==> src/rtl/decoder_sel_sequencer_pkg.sv <==
// Shared constants and types for the decoder select sequencer.
//   MODE_*  : run modes presented on the mode input
//   DIR_*   : direction encoding of the internal ping-pong direction flag
package decoder_sel_sequencer_pkg;
  typedef logic [1:0] mode_t;
  typedef logic [3:0] sel_t;

  localparam mode_t MODE_UP   = 2'b00;
  localparam mode_t MODE_DN   = 2'b01;
  localparam mode_t MODE_PP   = 2'b10;
  localparam mode_t MODE_HOLD = 2'b11;

  localparam logic DIR_UP = 1'b0;
  localparam logic DIR_DN = 1'b1;

  localparam sel_t SEL_MAX = 4'd15;
  localparam sel_t SEL_MIN = 4'd0;
endpackage

==> src/rtl/decoder_sel_sequencer_if.sv <==
// Control/observation bundle of the select sequencer.
//   master : drives en, mode, load, load_val; observes sel, A..D, step, wrap
//   slave  : the sequencer side
interface decoder_sel_sequencer_if;
  import decoder_sel_sequencer_pkg::*;
  logic  en;
  mode_t mode;
  logic  load;
  sel_t  load_val;
  sel_t  sel;
  logic  A, B, C, D;
  logic  step;
  logic  wrap;

  modport master (output en, mode, load, load_val,
                  input  sel, A, B, C, D, step, wrap);
  modport slave  (input  en, mode, load, load_val,
                  output sel, A, B, C, D, step, wrap);
endinterface

==> src/rtl/decoder_sel_sequencer_tick_prescaler.sv <==
// tick_prescaler: counts enabled cycles and raises tick on the last one of
// every TICK_DIV-cycle period.
//   clk, rst : clock, async active-high reset
//   en       : advance the count; en=0 freezes it in place
//   clr      : synchronous return to 0, overrides en
//   tick     : combinational, high while en=1 and the count is at TICK_DIV-1
module tick_prescaler #(
  parameter int TICK_DIV = 5,
  parameter int DIV_W    = 3
) (
  input  logic clk,
  input  logic rst,
  input  logic en,
  input  logic clr,
  output logic tick
);
  localparam logic [DIV_W-1:0] LAST = DIV_W'(TICK_DIV - 1);

  logic [DIV_W-1:0] cnt_q, cnt_d;

  assign tick = en && (cnt_q == LAST);

  always_comb begin
    cnt_d = cnt_q;
    if (clr)       cnt_d = '0;
    else if (tick) cnt_d = '0;
    else if (en)   cnt_d = cnt_q + 1'b1;
  end

  always_ff @(posedge clk or posedge rst) begin
    if (rst) cnt_q <= '0;
    else     cnt_q <= cnt_d;
  end
endmodule

==> src/rtl/decoder_sel_sequencer.sv <==
// decoder_sel_sequencer: produces the 4-bit select code (A=LSB .. D=MSB) for
// the 4-to-16 decoder, stepping it up/down/ping-pong/hold at a prescaled rate.
//   clk, rst : clock, async active-high reset
//   bus      : slave side of decoder_sel_sequencer_if
//              en/mode/load/load_val in; sel, A..D, step, wrap out
// step marks the cycle a freshly stepped sel is presented; wrap marks the
// 15<->0 wrap or a ping-pong turnaround in that same cycle.
module decoder_sel_sequencer
  import decoder_sel_sequencer_pkg::*;
#(
  parameter int TICK_DIV = 5,
  parameter int DIV_W    = 3
) (
  input logic                     clk,
  input logic                     rst,
  decoder_sel_sequencer_if.slave  bus
);
  logic tick;
  sel_t sel_q, sel_d;
  logic dir_q, dir_d;
  logic step_q, step_d;
  logic wrap_q, wrap_d;

  tick_prescaler #(.TICK_DIV(TICK_DIV), .DIV_W(DIV_W)) u_presc (
    .clk  (clk),
    .rst  (rst),
    .en   (bus.en),
    .clr  (bus.load),
    .tick (tick)
  );

  always_comb begin
    sel_d  = sel_q;
    dir_d  = dir_q;
    step_d = 1'b0;
    wrap_d = 1'b0;
    if (bus.load) begin
      // load beats a coincident tick; that tick is simply lost
      sel_d = bus.load_val;
    end else if (tick) begin
      unique case (bus.mode)
        MODE_UP: begin
          dir_d  = DIR_UP;
          step_d = 1'b1;
          wrap_d = (sel_q == SEL_MAX);
          sel_d  = sel_q + 4'd1;
        end
        MODE_DN: begin
          dir_d  = DIR_DN;
          step_d = 1'b1;
          wrap_d = (sel_q == SEL_MIN);
          sel_d  = sel_q - 4'd1;
        end
        MODE_PP: begin
          step_d = 1'b1;
          // turn around at the ends instead of wrapping, so no value repeats
          if (dir_q == DIR_UP) begin
            if (sel_q == SEL_MAX) begin
              sel_d  = SEL_MAX - 4'd1;
              dir_d  = DIR_DN;
              wrap_d = 1'b1;
            end else begin
              sel_d = sel_q + 4'd1;
            end
          end else begin
            if (sel_q == SEL_MIN) begin
              sel_d  = SEL_MIN + 4'd1;
              dir_d  = DIR_UP;
              wrap_d = 1'b1;
            end else begin
              sel_d = sel_q - 4'd1;
            end
          end
        end
        default: ; // hold: prescaler keeps running, sel and dir stay put
      endcase
    end
  end

  always_ff @(posedge clk or posedge rst) begin
    if (rst) begin
      sel_q  <= SEL_MIN;
      dir_q  <= DIR_UP;
      step_q <= 1'b0;
      wrap_q <= 1'b0;
    end else begin
      sel_q  <= sel_d;
      dir_q  <= dir_d;
      step_q <= step_d;
      wrap_q <= wrap_d;
    end
  end

  assign bus.sel  = sel_q;
  assign bus.A    = sel_q[0];
  assign bus.B    = sel_q[1];
  assign bus.C    = sel_q[2];
  assign bus.D    = sel_q[3];
  assign bus.step = step_q;
  assign bus.wrap = wrap_q;
endmodule
==> src/flat_wrapper.sv <==
// flat-port wrapper written by rule: the top's interface ports become plain ports
module decoder_sel_sequencer_flat import decoder_sel_sequencer_pkg::*;
#(
  parameter int TICK_DIV = 5,
  parameter int DIV_W    = 3
)
  (clk, rst, bus_en, bus_mode, bus_load, bus_load_val, bus_sel, bus_A, bus_B, bus_C, bus_D, bus_step, bus_wrap);
  decoder_sel_sequencer_if bus_i ();
  input logic clk;
  input logic rst;
  input wire logic [$bits(bus_i.en)-1:0] bus_en;
  input wire logic [$bits(bus_i.mode)-1:0] bus_mode;
  input wire logic [$bits(bus_i.load)-1:0] bus_load;
  input wire logic [$bits(bus_i.load_val)-1:0] bus_load_val;
  output wire logic [$bits(bus_i.sel)-1:0] bus_sel;
  output wire logic [$bits(bus_i.A)-1:0] bus_A;
  output wire logic [$bits(bus_i.B)-1:0] bus_B;
  output wire logic [$bits(bus_i.C)-1:0] bus_C;
  output wire logic [$bits(bus_i.D)-1:0] bus_D;
  output wire logic [$bits(bus_i.step)-1:0] bus_step;
  output wire logic [$bits(bus_i.wrap)-1:0] bus_wrap;
  assign bus_i.en = bus_en;
  assign bus_i.mode = bus_mode;
  assign bus_i.load = bus_load;
  assign bus_i.load_val = bus_load_val;
  assign bus_sel = bus_i.sel;
  assign bus_A = bus_i.A;
  assign bus_B = bus_i.B;
  assign bus_C = bus_i.C;
  assign bus_D = bus_i.D;
  assign bus_step = bus_i.step;
  assign bus_wrap = bus_i.wrap;
  decoder_sel_sequencer #(.TICK_DIV(TICK_DIV), .DIV_W(DIV_W)) u_core (.clk(clk), .rst(rst), .bus(bus_i));
endmodule
==> config.mk <==
export PLATFORM = ihp-sg13g2
export DESIGN_NAME = decoder_sel_sequencer_flat
export DESIGN_NICKNAME = d
export VERILOG_FILES = /design/src/rtl/decoder_sel_sequencer_pkg.sv /design/src/rtl/decoder_sel_sequencer_if.sv /design/src/rtl/decoder_sel_sequencer_tick_prescaler.sv /design/src/rtl/decoder_sel_sequencer.sv /design/src/flat_wrapper.sv
export SDC_FILE = /design/constraint.sdc
export NUM_CORES = 1
export LEC_CHECK = 0
export BUFFER_PORTS_ARGS = -buffer_cell sg13g2_buf_2
export CAP_MARGIN = 20
export CORE_MARGIN = 22
export CORE_UTILIZATION = 35
export CTS_CLUSTER_DIAMETER = 30
export CTS_CLUSTER_SIZE = 4
export DETAILED_ROUTE_END_ITERATION = 10
export SLEW_MARGIN = 20
export SYNTH_ARGS = -nofsm -noshare
export SYNTH_HDL_FRONTEND = slang
export SYNTH_SLANG_ARGS = --single-unit
export TNS_END_PERCENT = 50
==> constraint.sdc <==
create_clock -name clk -period 2 [get_ports clk]
set_input_delay 0.2 -clock clk [delete_from_list [all_inputs] [get_ports clk]]
set_output_delay 0.2 -clock clk [all_outputs]
set_load 0.02 [all_outputs]
==> results of run 1 <==
## power breakdown
group          internal, mW  total [mW]  switching, mW
combinational        0.0383      0.0882         0.0499
clock                0.0297      0.0655         0.0357
sequential            0.278       0.286        0.00797
## per-layer routing
metal | vias to the layer above | global-route usage [%] | routed length (um)
Metal3 | 12 | 4.851 | 1128
Metal5 | - | 0 | 0
Metal4 | 0 | 0 | 40
Metal1 | 378 | - | -
Metal2 | 305 | 8.555 | 1345
## sequential cells by signal, summed over array words and instances (netlist names)
name / count
u_core.bus.sel: 4
u_core.dir_q: 1
u_core.bus.wrap: 1
u_core.bus.step: 1
u_core.u_presc.cnt_q: 3
## synth_stat cells (2+ instances only)
cell	instances
dfrbpq_1	10
nand2b_1	3
mux2_1	2
nand2_1	9
nor2_1	6
o21ai_1	9
nor2b_1	6
buf_8	2
buf_1	5
and2_1	2
a22oi_1	6
nand3_1	5
a21o_1	2
nand4_1	2
a221oi_1	3
xor2_1	2
inv_1	7
a21oi_1	4
## through the flow
stage          utilization [%]  area [um^2]  setup slack (ns)  instances
2_1_floorplan                -         1379             1.031         96
4_1_cts                  39.38         1486            0.8657        116
3_3_place_gp             38.65         1459            0.8683        113
6_report                 39.38         1486            0.8455        116
5_1_grt                  39.38         1486            0.7495        116
3_5_place_dp             38.65         1459            0.8730        113
## cell families (layout without fill, tap and decap cells)
| family | count (synthesis) | count (layout) |
|---|---|---|
| simple gates | 41 | 41 |
| compound gates | 24 | 24 |
| buf+inv | 16 | 36 |
| flops | 10 | 10 |
| xor+xnor | 3 | 3 |
| mux | 2 | 2 |
## path summary, 6_finish.rpt
kind,from,slack [ns],to,cells after the start
min in group asynchronous,rst,0.27,u_core.u_presc.cnt_q[1]$_DFFE_PP0P_,2
max in group asynchronous,rst,1.46,u_core.dir_q$_DFFE_PP0P_,3
max reg2reg,u_core.bus.sel[0]$_DFFE_PP0P_,0.85,u_core.bus.sel[3]$_DFFE_PP0P_,5
min,bus_load,0.19,u_core.u_presc.cnt_q[0]$_DFFE_PP0P_,2
max,u_core.bus.sel[0]$_DFFE_PP0P_,0.85,u_core.bus.sel[3]$_DFFE_PP0P_,5
min reg2reg,u_core.u_presc.cnt_q[2]$_DFFE_PP0P_,0.36,u_core.u_presc.cnt_q[2]$_DFFE_PP0P_,2
## worst register-to-register path, stage delays in order (launching register included)
cell and delay (ns):
dfrbpq_1 0.23, buf_1 0.17, nand3_1 0.20, or3_1 0.18
a221oi_1 0.17, o21ai_1 0.08
## layout make-up
| type | count | area (um^2) | share of cell area (%) |
|---|---|---|---|
| timing repair buffer | 26 | 223.2 | 15.02 |
| sequential | 10 | 489.9 | 32.97 |
| inverter | 7 | 38.10 | 2.564 |
| multi-input combinational | 70 | 707.6 | 47.62 |
| clock buffer | 3 | 27.22 | 1.832 |
==> out/results.ini, run 1 <==
[final_layout]
final_common_cell = buf_2
area_growth_pct = 7.763
antenna_cells = 0
fillCellCount = 261
fin_nets = 128
drive_above_1_share_pct = 21.55
final_cell_mix = 22 x buf_2, 10 x dfrbpq_1, 9 x nand2_1, 9 x o21ai_1

[place]
place_congestion = 0.4863
io_buffers = 19
dpl.hpwl_um = 2140

[sta]
finalCritPeriodShare_pct = 57.72
drv_fanout = 0
setup_violations = 0
relSlewSlack_pct = 91.83
rsz0062_at_grt = false
tightestPinTransition_ns = 0.2049
whs_ns = 0.1896
fmax_mhz = 866.2
finalMaxSlewViolations = 0
setup_tns_ns = 0
fin_skew_ns = 0.002999
layout_min_cycle_time_ns = 1.154
finalHoldViolCount = 0

[setup_path]
worstPathRequired_ns = 2.04
slowest_stage = dfrbpq_1
path_max_fanout = 7
crit_path_end_kind = register
cpLargestDelayFamily = simple AND/OR/NAND/NOR gates
cpPeakStageDelay_ns = 0.23
crit_type = register to register
worstPathArrival_ns = 1.19
crit_buf_inv = 1
cp-start-kind = register
crit_chain = buf_1 > nand3_1 > or3_1 > a221oi_1 > o21ai_1

[synth]
synth_top_area_share_pct = 35.53
yosys.area.top_type = dfrbpq_1
syn_nets = 106
yosysSeqAreaShare_pct = 35.53
yosysWarnings = 1
synth_compound_area_share_pct = 18.28
ys_ff_latch = 10
synth_area_um2 = 1379
ys_types = 29
synth_ff_type = dfrbpq_1
syn_inst = 96
syn_area_per_cell_um2 = 14.36
synthXorXnorAreaFrac_pct = 3.158
synth.area.top_cells = dfrbpq_1 36%, o21ai_1 5.9%, nand2_1 4.7%
synth_mux_area_share_pct = 2.632
synthSimpleGateAreaFrac_pct = 27.24
synth_comb_area_leader = simple AND/OR/NAND/NOR gates

[global_routing]
first_global_vias = 747
gr-total-overflow = 0
grt_pass1_wl_um = 4075
grt_max_degree = 9
antenna_found_initial = 0
track_usage_pct = 3.226

[route]
wire_per_inst_um = 21.66
drt-total-wl_um = 2513
firstDrtPassIters = 4
num_vias = 695
ant_nets = 0
via_per_inst = 5.991
drtIter0Drc = 44
drc = 0

[clock_network]
clkLatencyLatePin_ns = 0.15
cts_setup_buffers = 0
clk_path_buf_depth = 2
cts_max_level = 1
clock-sinks = 10
cts_tree = done
cts_resized = 0
cts_buffers = 3
clkTransAtPathRegs_ns = 0.05
cts_root_buf = buf_2
hold_buffers = 0

[power_and_ir_drop]
power.leakage_nw = 145.9
p_per_area_nw_per_um2 = 296.2
peakVddDrop_mv = 0.4035
power.total_uw = 440.1

[die]
coreArea_um2 = 3774
die_w_um = 106.8
tap_cells = 0
pin_count = 20
die_area_um2 = 11400
rows = 16
die_h_um = 106.8
start_util_pct = 36.54

[job]
drv_cap = 0

[outcome]
status = finished clean

[hold_path]
hold_class = primary input to register

No activity file was read; power rests on OpenSTA's default activity.
==> inputs of run 2 (changes only) <==
clock period = 1.2 ns   (was 2 ns; I/O delays follow)
==> run 2 against run 1 <==
Compared with the run above: critical path depth unchanged; core utilization unchanged; total power up 67%; global-route usage up 0.10 points; final area unchanged; largest power group unchanged.
==> out/results.ini, run 2 (synthesis gave the netlist of run 1 again) <==
[outcome]
status = finished clean

[clock_network]
clkLatencyLatePin_ns = 0.15
cts_setup_buffers = 0
clk_path_buf_depth = 2
cts_resized = 0
clock-sinks = 10
cts_tree = done
cts_root_buf = buf_2
cts_max_level = 1
cts_buffers = 3
clkTransAtPathRegs_ns = 0.05
hold_buffers = 0

[setup_path]
path_max_fanout = 6
worstSetupStartpoint = u_core.bus.sel[0]$_DFFE_PP0P_
r2r_slack_ns = 0.23
slowest_stage = dfrbpq_1
cp.depth = 5
cpPeakStageDelay_ns = 0.24
worstPathArrival_ns = 1.00
crit_chain = buf_1 > or3_2 > o21ai_1 > a21oi_1 > a22oi_1
crit_buf_inv = 1
worstRegToRegCells = 5
r2r_start = u_core.bus.sel[0]$_DFFE_PP0P_
cpLargestDelayFamily = compound AO/OA/AOI/OAI gates
crit_path_end_kind = register
crit_type = register to register
worstPathRequired_ns = 1.23
r2r_end = u_core.bus.sel[2]$_DFFE_PP0P_
cp-start-kind = register

[global_routing]
track_usage_pct = 3.330
first_global_vias = 698
grt_pass1_wl_um = 4161
antenna_found_initial = 0
grt_max_degree = 9
gr-total-overflow = 0

[final_layout]
final_common_cell = buf_2
drive_above_1_share_pct = 21.55
utilization_pct = 39.38
area_growth_pct = 7.763
fin_nets = 128
largest_reg_flops = 4
fillCellCount = 247
antenna_cells = 0
final_cell_mix = 22 x buf_2, 10 x dfrbpq_1, 9 x nand2_1, 9 x o21ai_1

[route]
ant_nets = 0
firstDrtPassIters = 3
wire_per_inst_um = 21.72
drt-total-wl_um = 2520
num_vias = 666
drc = 0
via_per_inst = 5.741
drtIter0Drc = 40

[sta]
whs_ns = 0.1036
setup_tns_ns = 0
fin_skew_ns = 0.001310
fmax_mhz = 1034
setup_violations = 0
finalMaxSlewViolations = 0
relSlewSlack_pct = 90.80
tightestPinTransition_ns = 0.2308
finalCritPeriodShare_pct = 80.57
rsz0062_at_grt = false
finalHoldViolCount = 0
drv_fanout = 0
layout_min_cycle_time_ns = 0.9669

[die]
die_area_um2 = 11400
pin_count = 20
rows = 16
tap_cells = 0
die_h_um = 106.8
start_util_pct = 36.54
coreArea_um2 = 3774
die_w_um = 106.8

[hold_path]
min_from = bus_load
min_path_cells = 2
hold_class = primary input to register
hold_end = u_core.u_presc.cnt_q[1]$_DFFE_PP0P_

[power_and_ir_drop]
peakVddDrop_mv = 0.8515
power.leakage_nw = 148.6
p_per_area_nw_per_um2 = 495.1
power.total_uw = 735.7

[job]
drv_cap = 0

[place]
dpl.hpwl_um = 2158
place_congestion = 0.4736
io_buffers = 19

## run 2: cell counts in the layout (fill, tap and decap cells not counted)
Identical to the previous run, type by type.
## run 2: where the power goes
part           internal [mW]  switching, mW
Sequential             0.464         0.0164
Clock                 0.0496         0.0633
Combinational         0.0637         0.0790
Total                  0.577          0.159
## run 2: worst reg2reg max path, stage by stage (launching register included)
cell	delay, ns
dfrbpq_1	0.24
buf_1	0.15
or3_2	0.21
o21ai_1	0.09
a21oi_1	0.09
a22oi_1	0.08
## run 2: metrics by stage
step / setup WS, ns / instance area (um^2) / cells
2_1_floorplan: 0.2307 / 1379 / 96
3_3_place_gp: 0.2499 / 1459 / 113
3_5_place_dp: 0.2412 / 1459 / 113
4_1_cts: 0.2164 / 1486 / 116
5_1_grt: 0.1200 / 1486 / 116
6_report: 0.2331 / 1486 / 116
## run 2: how the worst max path moves through the flow
stage / end / slack (ns)
2_1_floorplan: u_core.bus.sel[3]$_DFFE_PP0P_ / 0.23
3_5_place_dp: u_core.bus.sel[2]$_DFFE_PP0P_ / 0.24
6_report: u_core.bus.sel[2]$_DFFE_PP0P_ / 0.23
3_3_place_gp: u_core.bus.sel[2]$_DFFE_PP0P_ / 0.25
5_1_grt: u_core.bus.sel[1]$_DFFE_PP0P_ / 0.12
4_1_cts: u_core.bus.sel[2]$_DFFE_PP0P_ / 0.22
## run 2: cell type report
type	count	area [um^2]	area share [%]
multi-input combinational	70	707.6	47.62
inverter	7	38.10	2.564
timing repair buffer	26	223.2	15.02
sequential	10	489.9	32.97
clock buffer	3	27.22	1.832
## run 2: metal layers
layer / global-route usage [%] / wire length (um)
Metal5: 0 / 0
Metal4: 0 / 21
Metal2: 9.220 / 1415
Metal3: 4.720 / 1083
